<file path="src/rtl/mont_pkg.sv">
// mont_pkg: constants, helpers and shared types for the Montgomery pipeline.
//   MONT_N, MONT_N_INV, MONT_R2 : modulus 2^64-15 and its Montgomery constants
//   mont_reduce_once            : single conditional subtract of N (valid for w < 2N)
//   mont_pair_t                 : operand pair {a, b}
//   pair_state_t                : pairing FSM states
package mont_pkg;
   localparam logic [63:0] MONT_N     = 64'hFFFFFFFFFFFFFFF1;
   localparam logic [63:0] MONT_N_INV = 64'heeeeeeeeeeeeeeef;
   localparam logic [63:0] MONT_R2    = 64'he1;

   typedef struct packed {
      logic [63:0] a;
      logic [63:0] b;
   } mont_pair_t;

   typedef enum logic {
      ST_EMPTY,
      ST_HOLD_A
   } pair_state_t;

   // Any 64-bit word is below 2N, so one subtraction fully reduces it.
   function automatic logic [63:0] mont_reduce_once(input logic [63:0] w);
      return (w >= MONT_N) ? w - MONT_N : w;
   endfunction
endpackage

</file>
<file path="src/rtl/mont_pair_fifo.sv">
// mont_pair_fifo: small synchronous FIFO of operand pairs.
//   clk, rst   : clock, asynchronous active-high reset (storage cleared)
//   push       : write push_data (ignored when full unless popping)
//   push_data  : pair to store
//   pop        : remove head (ignored when empty)
//   head       : head entry, registered storage only
//   count      : occupancy, 0..DEPTH
//   full/empty : occupancy flags
module mont_pair_fifo
   import mont_pkg::*;
#(
   parameter int DEPTH = 4
) (
   input  logic                     clk,
   input  logic                     rst,
   input  logic                     push,
   input  mont_pair_t               push_data,
   input  logic                     pop,
   output mont_pair_t               head,
   output logic [$clog2(DEPTH):0]   count,
   output logic                     full,
   output logic                     empty
);
   localparam int AW = $clog2(DEPTH);

   mont_pair_t        mem_q [DEPTH];
   logic [AW-1:0]     wr_q;
   logic [AW-1:0]     rd_q;
   logic [AW:0]       cnt_q;
   logic              do_pop;
   logic              do_push;

   assign empty   = (cnt_q == '0);
   assign full    = (cnt_q == (AW+1)'(DEPTH));
   assign do_pop  = pop && !empty;
   // A pop in the same cycle frees the slot, so a full FIFO may still accept.
   assign do_push = push && (!full || do_pop);
   assign head    = mem_q[rd_q];
   assign count   = cnt_q;

   always_ff @(posedge clk or posedge rst) begin
      if (rst) begin
         for (int i = 0; i < DEPTH; i++) mem_q[i] <= '0;
         wr_q  <= '0;
         rd_q  <= '0;
         cnt_q <= '0;
      end else begin
         if (do_push) begin
            mem_q[wr_q] <= push_data;
            wr_q        <= wr_q + AW'(1);
         end
         if (do_pop) rd_q <= rd_q + AW'(1);
         cnt_q <= cnt_q + {{AW{1'b0}}, do_push} - {{AW{1'b0}}, do_pop};
      end
   end
endmodule

</file>
<file path="src/rtl/mont_operand_pairer.sv">
// mont_operand_pairer: reduces incoming words mod N and pairs them into (a, b) operands.
//   word_in, word_last, taken, ready_in : word stream handshake (accept = taken && ready_in)
//   a, b, ready_out, given              : head pair handshake (pop = given && ready_out)
//   pair_count                          : pairs pushed since reset, wraps at 2^16
//   drop                                : sticky, a word arrived while ready_in was low
module mont_operand_pairer
   import mont_pkg::*;
#(
   parameter int DEPTH = 4
) (
   input  logic        clk,
   input  logic        rst,
   input  logic [63:0] word_in,
   input  logic        word_last,
   input  logic        taken,
   output logic        ready_in,
   output logic [63:0] a,
   output logic [63:0] b,
   output logic        ready_out,
   input  logic        given,
   output logic [15:0] pair_count,
   output logic        drop
);
   pair_state_t              state_q, state_d;
   logic [63:0]              a_hold_q, a_hold_d;
   logic [15:0]              pair_count_q;
   logic                     drop_q;
   logic [63:0]              red;
   logic                     accept;
   logic                     pop;
   logic                     push;
   mont_pair_t               push_data;
   mont_pair_t               head;
   logic [$clog2(DEPTH):0]   count;
   logic                     full;
   logic                     empty;

   assign red       = mont_reduce_once(word_in);
   assign ready_out = !empty;
   assign pop       = given && ready_out;
   // Conservative: low whenever full, even if the next word would only be held.
   assign ready_in  = !full || pop;
   assign accept    = taken && ready_in;
   assign a         = head.a;
   assign b         = head.b;
   assign pair_count = pair_count_q;
   assign drop      = drop_q;

   always_comb begin
      state_d   = state_q;
      a_hold_d  = a_hold_q;
      push      = 1'b0;
      push_data = '{a: red, b: 64'd1};
      if (accept) begin
         if (state_q == ST_HOLD_A) begin
            push      = 1'b1;
            push_data = '{a: a_hold_q, b: red};
            state_d   = ST_EMPTY;
         end else if (word_last) begin
            push = 1'b1;
         end else begin
            a_hold_d = red;
            state_d  = ST_HOLD_A;
         end
      end
   end

   always_ff @(posedge clk or posedge rst) begin
      if (rst) begin
         state_q      <= ST_EMPTY;
         a_hold_q     <= '0;
         pair_count_q <= '0;
         drop_q       <= 1'b0;
      end else begin
         state_q      <= state_d;
         a_hold_q     <= a_hold_d;
         pair_count_q <= pair_count_q + {15'd0, push};
         drop_q       <= drop_q | (taken && !ready_in);
      end
   end

   mont_pair_fifo #(.DEPTH(DEPTH)) u_fifo (
      .clk       (clk),
      .rst       (rst),
      .push      (push),
      .push_data (push_data),
      .pop       (pop),
      .head      (head),
      .count     (count),
      .full      (full),
      .empty     (empty)
   );
endmodule

</file>
<file path="config.mk">
export PLATFORM = asap7
export DESIGN_NAME = mont_operand_pairer
export DESIGN_NICKNAME = d
export VERILOG_FILES = /design/src/rtl/mont_pkg.sv /design/src/rtl/mont_pair_fifo.sv /design/src/rtl/mont_operand_pairer.sv
export SDC_FILE = /design/constraint.sdc
export NUM_CORES = 1
export LEC_CHECK = 0
export BUFFER_PORTS_ARGS = -buffer_cell BUFx2_ASAP7_75t_R
export CAP_MARGIN = 20
export CORE_ASPECT_RATIO = 1.4
export CORE_MARGIN = 1
export CORE_UTILIZATION = 29
export CORNER = TC
export CTS_BUF_LIST = BUFx4_ASAP7_75t_R BUFx8_ASAP7_75t_R
export CTS_CLUSTER_DIAMETER = 50
export CTS_CLUSTER_SIZE = 25
export DETAILED_ROUTE_END_ITERATION = 8
export SLEW_MARGIN = 30
export SYNTH_ARGS = -nofsm -noshare
export SYNTH_HDL_FRONTEND = slang
export SYNTH_SLANG_ARGS = --single-unit
</file>
<file path="constraint.sdc">
# times in ps, capacitances in fF
create_clock -name clk -period 3670 [get_ports clk]
set_input_delay 0 -clock clk [delete_from_list [all_inputs] [get_ports clk]]
set_output_delay 0 -clock clk [all_outputs]
set_load 1 [all_outputs]
</file>
### After elaboration in Yosys (flattened, before gate mapping)

Index checks and enable logic that the tools add are counted.

| operators by class | value |
|---|---|
| add/subtract/negate cells | 6 |
| multiply operators | 0 |
| divide/modulo/power cells | 0 |
| $lt $le $gt $ge | 4 |
| equality and inequality tests | 1 |
| shift operators | 0 |
| multiplexer cells | 14 |
| bitwise operators | 5 |
| reductions and logical operators | 13 |

Operators by type and width:

| operator | number |
|---|---|
| 128-bit two-way mux | 5 |
| 512-bit bitwise mux | 1 |
| 128-bit binary-select mux with 2-bit select | 1 |
| 128-bit demux with 2-bit select | 1 |
| 64-bit greater-or-equal comparator (second input constant) | 1 |
| 64-bit two-way mux | 1 |
| 64-bit subtractor (second input constant) | 1 |
| 16-bit by 1-bit adder with 16-bit output | 1 |
| 3-bit greater-or-equal comparator (second input constant) | 2 |
| 1-bit logical AND | 6 |
| 2-bit inverter with 3-bit output | 2 |
| 1-bit two-way mux | 5 |
| 2-bit by 1-bit adder with 2-bit output (second input constant) | 2 |
| 3-bit by 1-bit adder with 3-bit output | 1 |
| 3-bit equality test (second input constant) | 1 |
| 1-bit logical NOT | 3 |
| 3-bit logical NOT | 1 |
| 3-bit by 1-bit < comparator with 1-bit output (second input constant) | 1 |
| 3-bit AND reduction | 1 |
| 3-bit by 1-bit subtractor with 3-bit output | 1 |
| 1-bit logical OR | 2 |
| 1-bit inverter | 2 |
| 1-bit OR | 1 |

| storage, ports and cells | value |
|---|---|
| bits in registers | 601 |
| bits in latches | 0 |
| RAM bits | 0 |
| ROM bits | 0 |
| input bits | 69 |
| word-level logic and storage cells | 58 |
| memories | 0 |

### Depth between registers and ports, before layout

Gate-level depths: netlist of run 1.

| logic depth | value |
|---|---|
| depth after elaboration | 9 |
| depth in mapped cells | 9 |
| gate-level depth less buffers | 6 |

### Hierarchy

Synthesis of run 1 repeated with hierarchy kept, for this count alone.

| unflattened totals | value |
|---|---|
| cells, all modules | 3,378 |
| area, all modules | 470.570 sq um |

Modules (own cells, without submodules):

| module | times used | cells an instance | area an instance (sq um) |
|---|---|---|---|
| mont_pair_fifo | 1 | 2,692 | 387.318 |
| mont_operand_pairer | 1 | 686 | 83.252 |

### Worst setup path before layout of run 1

No wires, ideal clock.

| path | value |
|---|---|
| kind | register -> register |
| from | register u_fifo.cnt_q[2], in the netlist u_fifo.count[2] |
| to | register pair_count_q[15], in the netlist pair_count[15] |
| data arrival time | 316.2 ps |
| data required time | 3,645.4 ps |
| path slack | 3,329.1 ps |
| stages on the path, launching flop included | 7 |
| path buffers | 0 |
| path through | DFFASRHQNx1 NOR2x2 AO221x1 OR5x1 OR4x1 OR5x1 XNOR2x1 |

| between the ends | value |
|---|---|
| longest elaborated chain between the ends | 7 |
| elaborated cells on any way between the ends | 9 |
| those cells by class | 1 x add/sub; 1 x eq/ne; 1 x mux; 6 x reduce/logical |

Ends and longest elaborated chain:

| element | line | RTL |
|---|---|---|
| start, declared | mont_pair_fifo.sv:29 | `logic [AW:0] cnt_q;` |
| start signal, assigned | mont_pair_fifo.sv:53 | `cnt_q <= cnt_q + {{AW{1'b0}}, do_push} - {{AW{1'b0}}, do_pop};` |
| 3-bit logical NOT | mont_pair_fifo.sv:33 | `assign empty = (cnt_q == '0);` |
| 1-bit logical NOT | mont_operand_pairer.sv:39 | `assign ready_out = !empty;` |
| 1-bit logical AND | mont_operand_pairer.sv:40 | `assign pop = given && ready_out;` |
| 1-bit logical OR (*) | mont_operand_pairer.sv:42 | `assign ready_in = !full \|\| pop;` |
| 1-bit logical AND (*) | mont_operand_pairer.sv:43 | `assign accept = taken && ready_in;` |
| 1-bit two-way mux (*) | mont_operand_pairer.sv:54 | `if (accept) begin` |
| 16-bit by 1-bit adder with 16-bit output (*) | mont_operand_pairer.sv:77 | `pair_count_q <= pair_count_q + {15'd0, push};` |
| end signal, assigned | mont_operand_pairer.sv:77 |  |
| end, declared | mont_operand_pairer.sv:26 | `logic [15:0] pair_count_q;` |

Every way passes the cells marked *; elsewhere a longest branch is shown, timed or not.
A chain may end at the register's enable or synchronous reset.

### Final worst setup path of run 1

| path | value |
|---|---|
| from | register u_fifo.cnt_q[2], in the netlist u_fifo.count[2] |
| to | register u_fifo.mem_q[66] in the netlist's numbering |

| between the ends | value |
|---|---|
| longest elaborated chain between the ends | 7 |
| elaborated cells on any way between the ends | 13 |
| those cells by class | 1 x eq/ne; 3 x mux; 9 x reduce/logical |

Ends and longest elaborated chain:

| element | line | RTL |
|---|---|---|
| 3-bit logical NOT | mont_pair_fifo.sv:33 |  |
| 1-bit logical NOT | mont_pair_fifo.sv:35, mont_operand_pairer.sv:39 |  |
| 1-bit logical AND | mont_operand_pairer.sv:40 |  |
| 1-bit logical OR | mont_operand_pairer.sv:42 |  |
| 1-bit logical AND | mont_operand_pairer.sv:43 |  |
| 128-bit two-way mux or 1-bit two-way mux (tied branches) | mont_operand_pairer.sv:54 |  |
| 512-bit bitwise mux or 1-bit logical AND (tied branches) | mont_pair_fifo.sv:49, mont_pair_fifo.sv:37 |  |
| end signal, assigned by index | mont_pair_fifo.sv:49 | `mem_q[wr_q] <= push_data;` |
| end, declared | mont_pair_fifo.sv:26 | `mont_pair_t mem_q [DEPTH];` |

Several ways; a longest one is shown, not always the timed one.

==> impl_metrics.toml, run 1 <==
[status]
status = "completed"

[power_and_ir_drop]
p_total_mw = 0.925
p_sw_mw = 0.356
power.share.clock = 0.096
p_per_area_nw_per_um2 = 1670
p_leak_nw = 385
p_seq_frac = 0.382
p_int_mw = 0.568
swShare = 0.385
vdd_drop_max_v = 0.000502
combPwrFrac = 0.522

[cts]
cts_buffer_depth = 3
htree_levels = 1
path_clk_slew_ps = 32
cts.sink_count = 601
cts_tree = "built"
cts-buffers-inserted = 28
cts_root_buffer = "BUFx8"
clock_latency_ps = 98

[cells_and_area]
antenna-diode-count = 0
final_cell_area_um2 = 553
final_nets = 4281
instances_no_fill = 4651
area_growth_pct = 18.4
utilization = 0.346
drive_gt1_frac = 0.330

[timing]
fin_setup_tns_ps = 0
slew-limit-headroom = 0.300
skew_ps = 8.47
min_period_ps = 602
max_slew.worst_pin.slew_ps = 224
max_freq_mhz = 1660
hold_slack_ps = 6.27
setup_slack_ps = 3068
finalCritPeriodShare = 0.164
rsz0062_at_grt = "no"
hold_viol_final = 0
setup_viol = 0
drv_slew = 0

[critical_path]
worstSetupStartpointType = "register"
end_kind = "register"
max_stage_delay_ps = 105
cp_top_family = "buffers and inverters"
crit_top_cell = "BUFx3"
endpoint = "u_fifo.mem_q[66]"
timing.rr.end = "u_fifo.mem_q[66]"
worstPathArrival_ps = 682
cp_slowest_cell = "BUFx3"
crit_start = "u_fifo.count[2]"
r2r_start = "u_fifo.count[2]"
cp.depth = 8
crit_buf_inv = 2
path_class = "register to register"
rr_worst_depth = 8
crit_required_ps = 3749
rrSetupSlack_ps = 3068
critPathMaxFanout = 56
worstPathCellList = "NOR2x2, AOI221x1, AND3x1, BUFx3, BUFx3, NAND2x1, OAI22x1, AO21x1"

[yosys]
synth_common_cells = "DFFASRHQNx1, AO21x1, AND2x2"
synth.ff_latch_count = 601
ys_warn_count = 1
syn_avg_cell_area_um2 = 0.148
syn_inst = 3152
yosys-top-cells-area = "DFFASRHQNx1, AO21x1, AOI21x1"
ys.flop_type = "DFFASRHQNx1"
synth_top_area_share = 0.488
synth_cell_types = 34
async_flop_share = 1.00
yosysSeqAreaShare = 0.488
synth_most_common_cell = "DFFASRHQNx1"
netlist_area_um2 = 467
synth_top_cell_by_area = "DFFASRHQNx1"

[min_path]
hp-class = "primary input to register"

[placement]
pre_cts_slack_ps = 3080
portBuffers = 215
placed_area_um2 = 508
routabilityCongestion = 0.558
place_inst = 4191
hpwlAfterDp_mm = 7.60

[flow_run]
drv_cap = 0

[route]
dr_wl_m3_mm = 6.28
wl_per_cell_um = 2.77
drc = 0
antenna_left = 0
wirelength_mm = 12.9
drt_iter0_markers = 672
wl_m4_mm = 1.29
vias = 34500
drt-m2-wl_mm = 5.05
viasPerCell = 7.41
firstDrtPassIters = 4

[floorplanning]
dieArea_um2 = 1780
io_pins = 216
coreArea_um2 = 1600
die_w_um = 35.9
rows = 175
initial_core_util = 0.292
die_h_um = 49.5

[grt]
m4_usage = 0.0148
overflow = 0
top_usage_layer = "M2"
track_usage = 0.0846
grt_max_degree = 137
grt_pass1_vias = 30000
m3_usage = 0.173
gr-usage-m2 = 0.210
grt_pass1_wl_mm = 18.8
## sequential cells by signal, indices dropped and copies added (netlist names)
register / count
u_fifo.count: 3
state_q: 1
u_fifo.wr_q: 2
u_fifo.rd_q: 2
pair_count: 16
u_fifo.mem_q: 512
a_hold_q: 64
drop: 1
## per-layer routing
layer	part of all wire	vias to the layer above
M6	0	0
M7	0	-
M3	0.49	2099
M5	0.022	0
M2	0.39	20100
M1	-	12000
M4	0.10	193
## timing repair
| item | in CTS | in global routing |
|---|---|---|
| setup buffers | 0 | 0 |
| hold buffers | 400 | 1 |
| endpoints found under the hold margin | 650 | 6 |
## worst min path at each step
stage	from	to	slack (ps)	depth (start not counted)
floorplan	taken	drop	12	2
global placement	taken	drop	36	3
detailed placement	taken	drop	36	3
CTS	word_in[32]	u_fifo.mem_q[288]	1	6
global route	word_last	state_q	3	6
finish	word_in[45]	a_hold_q[45]	6	7
## worst min-delay path: cells and delay by family
kind                   cells  cell delay (ps)
and+or+nand+nor            1               17
buffers and inverters      5               98
AOI/OAI and AO/OA          1                7
## placed cells by master, fill, tap and decap left out, drive strengths merged, types with 5 or more instances in the layout
master       n
AND2       321
AND3        77
AND4        11
AND5         7
AO21       376
AOI21      247
AOI221       9
BUF        720
DFFASRHQN  601
INV        216
NAND2      137
NOR2       190
OA211      129
OA31        61
OAI21      191
OAI22       13
OR2        129
OR3        129
OR4          5
TIEHI      601
XNOR2       21
## cell type report
| type | instances | area [um2] |
|---|---|---|
| Fill cell | 7409 | 1050 |
| Sequential cell | 601 | 228 |
| Multi-Input combinational cell | 2074 | 211 |
| Timing Repair Buffer | 690 | 60.5 |
| Tie cell | 601 | 26.3 |
| Tap cell | 438 | 12.8 |
| Inverter | 216 | 9.56 |
| Clock buffer | 30 | 5.18 |
| Clock inverter | 1 | 0.437 |
## power by group through the flow
stage	logic [mW]	clock network [mW]	registers, mW
6_report	0.483	0.0885	0.353
5_1_grt	0.510	0.0946	0.358
4_1_cts	0.472	0.0900	0.353
3_5_place_dp	0.458	0	0.360
3_3_place_gp	0.455	0	0.359
2_1_floorplan	0.366	0	0.358
## logic make-up after synthesis
| family | synth area share |
|---|---|
| DFF | 0.488 |
| buffers and inverters | 0.0610 |
| xor gates and xnor gates | 0.00758 |
| AOI/OAI and AO/OA | 0.253 |
| other | 0.0000936 |
| and+or+nand+nor | 0.191 |
No activity file was read; power rests on OpenSTA's default activity.
==> run 2: changes to the inputs <==
Settings changed: ABC_AREA set to 1.
Clock period 3670 ps to 530 ps, I/O delays scaled along.
==> run 2 against run 1 <==
Effect of this change:
- clock power rose to 6.9 times the previous value
- cell count up 8.7%
- sequential cell count unchanged
- non-clock buffer count down 24
- synthesized area up 6.6%
- power rose to 8.2 times the previous value
- largest power group unchanged
- hold slack better by 0.55 ps
- sequential power rose to 7.4 times the previous value
- global-route usage down 0.37 points
- register-to-register slack worse by 3000 ps
- sequential share of layout area down 1.5 points
==> impl_metrics.toml, run 2 <==
[status]
status = "completed"

[placement]
pre_cts_slack_ps = 106
hpwlAfterDp_mm = 8.27
place_inst = 4648
routabilityCongestion = 0.550
portBuffers = 215

[timing]
rsz0062_at_grt = "no"
drv_slew = 0
max_freq_mhz = 2060
min_period_ps = 484
finalCritPeriodShare = 0.914
max_slew.worst_pin.slew_ps = 308
skew_ps = 10.4
setup_viol = 0
setup_slack_ps = 45.7
slew-limit-headroom = 0.0378
hold_viol_final = 0
fin_setup_tns_ps = 0

[yosys]
ys.flop_type = "DFFASRHQNx1"
yosys-top-cells-area = "DFFASRHQNx1, AOI21x1, NOR2x1"
ys_warn_count = 1
netlist_area_um2 = 498
syn_avg_cell_area_um2 = 0.140
syn_inst = 3567
yosysSeqAreaShare = 0.457
async_flop_share = 1.00
synth_common_cells = "DFFASRHQNx1, AOI21x1, INVx1"
synth_cell_types = 28
synth.ff_latch_count = 601
synth_top_cell_by_area = "DFFASRHQNx1"
synth_top_area_share = 0.457
synth_most_common_cell = "DFFASRHQNx1"

[cts]
path_clk_slew_ps = 28
cts-buffers-inserted = 28
clock_latency_ps = 100
htree_levels = 1
cts_tree = "built"
cts_buffer_depth = 3
cts_hold_buffers = 369
cts_post_setup_buffers_inserted = 0
cts_root_buffer = "BUFx8"
cts.sink_count = 601

[critical_path]
crit_required_ps = 605
worstPathArrival_ps = 560
worstPathCellList = "NAND2x2, OR3x1, BUFx2, NAND2x2, BUFx2, NOR2x2, AND3x1, BUFx10, NOR2x2, AOI21x1"
cp_top_family = "simple AND/OR/NAND/NOR gates"
path_class = "register to register"
max_stage_delay_ps = 78
worstSetupStartpointType = "register"
cp_slowest_cell = "DFFASRHQNx1"
timing.rr.end = "u_fifo.mem_q[467]"
critPathMaxFanout = 68
rrSetupSlack_ps = 46
r2r_start = "u_fifo.count[1]"
crit_buf_inv = 3
end_kind = "register"
rr_worst_depth = 10

[route]
firstDrtPassIters = 4
vias = 35700
drc = 0
wl_per_cell_um = 2.57
wirelength_mm = 13.0
antenna_left = 0
drt_iter0_markers = 584
viasPerCell = 7.07

[floorplanning]
initial_core_util = 0.291
die_w_um = 37.0
io_pins = 216
rows = 181
die_h_um = 51.0
coreArea_um2 = 1710
dieArea_um2 = 1890

[min_path]
hp-start = "word_in[60]"
hp-class = "primary input to register"
whs_path_depth = 6
min_to = "u_fifo.mem_q[508]"

[flow_run]
drv_cap = 0

[grt]
grt_pass1_wl_mm = 19.2
grt_pass1_vias = 31300
grt_max_degree = 132
overflow = 0
track_usage = 0.0809

[power_and_ir_drop]
swShare = 0.412
power.share.clock = 0.080
p_leak_nw = 357
p_per_area_nw_per_um2 = 13100
p_int_mw = 4.44
vdd_drop_max_v = 0.00993
p_seq_frac = 0.346
p_sw_mw = 3.12
combPwrFrac = 0.573

[cells_and_area]
area_growth_pct = 15.5
drive_gt1_frac = 0.250
final_cell_mix = "DFFASRHQNx1, TIEHIx1, BUFx2, AOI21x1, NOR2x1"
instances_no_fill = 5055
top_register = "u_fifo.mem_q"
largest_reg_flops = 512
final_nets = 4670
antenna-diode-count = 0
## run 2: cell count changes after synthesis, sizes merged, moves of 63 or more
cell | before | now
AOI21 | 247 | 529
INV | 216 | 472
AO21 | 376 | 453
OAI21 | 191 | 54
OA21 | 2 | 255
OR2 | 129 | 0
AND3 | 77 | 14
AND2 | 321 | 22
NOR2 | 190 | 592
OA211 | 129 | 0
## run 2: metal layers
metal | vias up | track usage | wire, um | part of all wire
M2 | 20700 | 0.207 | 5200 | 0.40
M5 | 2 | 0.00964 | 195 | 0.015
M6 | 0 | 0 | 4 | 0.00031
M1 | 12800 | - | - | -
M7 | - | 0 | 0 | 0
M3 | 2008 | 0.161 | 6220 | 0.48
M4 | 137 | 0.0180 | 1370 | 0.11
## run 2: how the worst max path moves through the flow
| stage | startpoint | to | depth (start not counted) |
|---|---|---|---|
| 2_1_floorplan | rst | a_hold_q[0] | 1 |
| 3_3_place_gp | u_fifo.count[1] | u_fifo.mem_q[76] | 10 |
| 3_5_place_dp | u_fifo.count[1] | u_fifo.mem_q[73] | 10 |
| 4_1_cts | u_fifo.count[1] | u_fifo.mem_q[175] | 11 |
| 5_1_grt | u_fifo.count[1] | u_fifo.mem_q[375] | 11 |
| 6_report | u_fifo.count[1] | u_fifo.mem_q[467] | 10 |
## run 2: cell type report
type                            count  area (um2)
Fill cell                        7989        1140
Tap cell                          453        13.2
Inverter                          472        21.0
Multi-Input combinational cell   2231         226
Timing Repair Buffer              666        54.9
Clock buffer                       29        5.00
Sequential cell                   601         228
Tie cell                          601        26.3
Clock inverter                      2       0.525
## run 2: metrics by stage
stage               cell area, um2  hold slack [ps]  power, mW  utilization
finish                         575             6.82       7.55        0.336
global route                   575             1.34       7.90        0.336
CTS                            572            0.912       7.61        0.335
detailed placement             540             22.4       6.92        0.316
global placement               540             22.6       6.89        0.316
floorplan                      524             7.16       6.08            -
## run 2: logic make-up after synthesis
group / Yosys count / share of synthesized area
buffers and inverters: 734 / 0.0881
AND/OR/NAND/NOR: 915 / 0.178
other: 1 / 0.0000878
XOR/XNOR: 24 / 0.00773
AO/OA/AOI/OAI: 1292 / 0.269
flip-flops: 601 / 0.457
## run 2: worst register-to-register path, stage by stage (launching register included)
cell	delay (ps)
DFFASRHQNx1	78
NAND2x2	25
OR3x1	24
BUFx2	26
NAND2x2	12
BUFx2	24
NOR2x2	35
AND3x1	48
BUFx10	39
NOR2x2	131
AOI21x1	19
## run 2: power groups by stage
stage / Clock, mW / Sequential (mW) / Combinational (mW)
after floorplan: 0 / 2.64 / 3.44
after global placement: 0 / 2.66 / 4.23
after detailed placement: 0 / 2.66 / 4.26
after CTS: 0.619 / 2.62 / 4.37
after global routing: 0.651 / 2.65 / 4.60
final: 0.608 / 2.62 / 4.33
==> run 3: changes to the inputs <==
Settings changed: CELL_PAD_IN_SITES_DETAIL_PLACEMENT set to 2, CELL_PAD_IN_SITES_GLOBAL_PLACEMENT set to 2, PLACE_DENSITY_LB_ADDON set to 0.1, RECOVER_POWER set to 50.
==> run 3 against run 2 <==
Effect of this change:
- the run now ends with slew limit unresolved
- setup slack worse by 1.1 ps
- critical endpoint is now b[44]
- hold slack better by 3.1 ps
- global-route usage increased by 1.1 points
==> impl_metrics.toml, run 3 (same netlist as run 2, synthesis figures left out) <==
[timing]
hold_slack_ps = 9.88
fin_setup_tns_ps = 0
drv_slew = 55
setup_viol = 0
rsz0062_at_grt = "no"
max_slew.worst_pin.slew_ps = 333
hold_viol_final = 0
finalCritPeriodShare = 0.916
skew_ps = 9.65
max_freq_mhz = 2060
min_period_ps = 485
slew-limit-headroom = -0.0404

[cells_and_area]
final_cell_area_um2 = 576
instances_no_fill = 5076
final_nets = 4691
antenna-diode-count = 0
area_growth_pct = 15.6
drive_gt1_frac = 0.252
utilization = 0.337
layout.cells.most_common = "BUFx2"
final_cell_mix = "BUFx2, DFFASRHQNx1, TIEHIx1, AOI21x1, NOR2x1"
largest_reg_flops = 512
fill_cells = 9837
top_register = "u_fifo.mem_q"

[route]
viasPerCell = 7.01
wl_per_cell_um = 2.88
drc = 0
wirelength_mm = 14.6
drt_iter0_markers = 424
antenna_left = 0
vias = 35600
firstDrtPassIters = 3

[cts]
cts_root_buffer = "BUFx8"
cts.sink_count = 601
cts-buffers-inserted = 28
clock_latency_ps = 101
cts_buffer_depth = 3
cts_post_setup_buffers_inserted = 0
htree_levels = 1
cts_hold_buffers = 385
path_clk_slew_ps = 32
cts_tree = "built"

[critical_path]
rrSetupSlack_ps = 45
crit_start = "u_fifo.rd_q[1]"
timing.rr.end = "u_fifo.mem_q[120]"
end_kind = "output pin"
path_class = "register to output pin"
r2r_start = "u_fifo.count[1]"
worstPathArrival_ps = 485
rr_worst_depth = 11
critPathMaxFanout = 77
endpoint = "b[44]"
worstSetupStartpointType = "register"
crit_required_ps = 530

[floorplanning]
rows = 181
die_w_um = 37.0
initial_core_util = 0.291
io_pins = 216
die_h_um = 51.0
dieArea_um2 = 1890
coreArea_um2 = 1710

[grt]
track_usage = 0.0917
overflow = 0
grt_max_degree = 132
grt_pass1_vias = 33500
grt_pass1_wl_mm = 21.3

[status]
violations = "slew limit"
status = "finished with violations"

[placement]
place_inst = 4651
hpwlAfterDp_mm = 8.93
routabilityCongestion = 0.533
portBuffers = 215
placed_area_um2 = 541

[power_and_ir_drop]
vdd_drop_max_v = 0.00490
p_per_area_nw_per_um2 = 13200
p_leak_nw = 358

[flow_run]
drv_cap = 0

[min_path]
hp-class = "primary input to register"
==> run 3: per-layer routing <==
metal | track usage | routed length (um) | vias to the layer above
M2 | 0.245 | 6800 | 21500
M5 | 0.00943 | 172 | 0
M7 | 0 | 0 | -
M6 | 0 | 0 | 0
M1 | - | - | 12900
M4 | 0.0132 | 797 | 129
M3 | 0.181 | 6850 | 1092
==> run 3: area by class of cell <==
| cell class | instances | area (um2) | area share |
|---|---|---|---|
| multi-input combinational | 2231 | 226 | 0.393 |
| clock inverter | 1 | 0.437 | 0.000759 |
| sequential | 601 | 228 | 0.396 |
| clock buffer | 30 | 5.18 | 0.00899 |
| timing repair buffer | 687 | 56.0 | 0.0972 |
| tap | 453 | 13.2 | 0.0229 |
| inverter | 472 | 20.8 | 0.0361 |
| tie | 601 | 26.3 | 0.0456 |
==> run 3: worst max-delay path, stage by stage, from the launching register on <==
cell	delay, ps
DFFASRHQNx1	77
INVx4	58
BUFx24	61
AO21x1	52
AO21x1	23
OA21x2	19
BUFx2	19
==> run 3: worst min-delay path by stage <==
stage,startpoint,endpoint,slack [ps],depth (start not counted)
finish,word_in[17],u_fifo.mem_q[465],10,6
global route,word_in[8],a_hold_q[8],3,7
CTS,word_in[17],u_fifo.mem_q[209],0.006,6
detailed placement,rst,pair_count[3],18,2
global placement,rst,pair_count[3],17,2
floorplan,taken,drop,7,1
==> run 3: report_power, final <==
group | switching [mW] | leakage (nW) | internal (mW)
sequential | 0.301 | 109 | 2.32
combinational | 2.39 | 241 | 1.94
clock | 0.431 | 7.46 | 0.196
total | 3.12 | 358 | 4.46
==> run 3: stage by stage <==
stage          worst slack [ps]  total power, mW
6_report                   44.5             7.58
5_1_grt                    18.8             7.97
4_1_cts                    25.2             7.67
3_5_place_dp                124             6.95
3_3_place_gp                132             6.92
2_1_floorplan               119             6.08
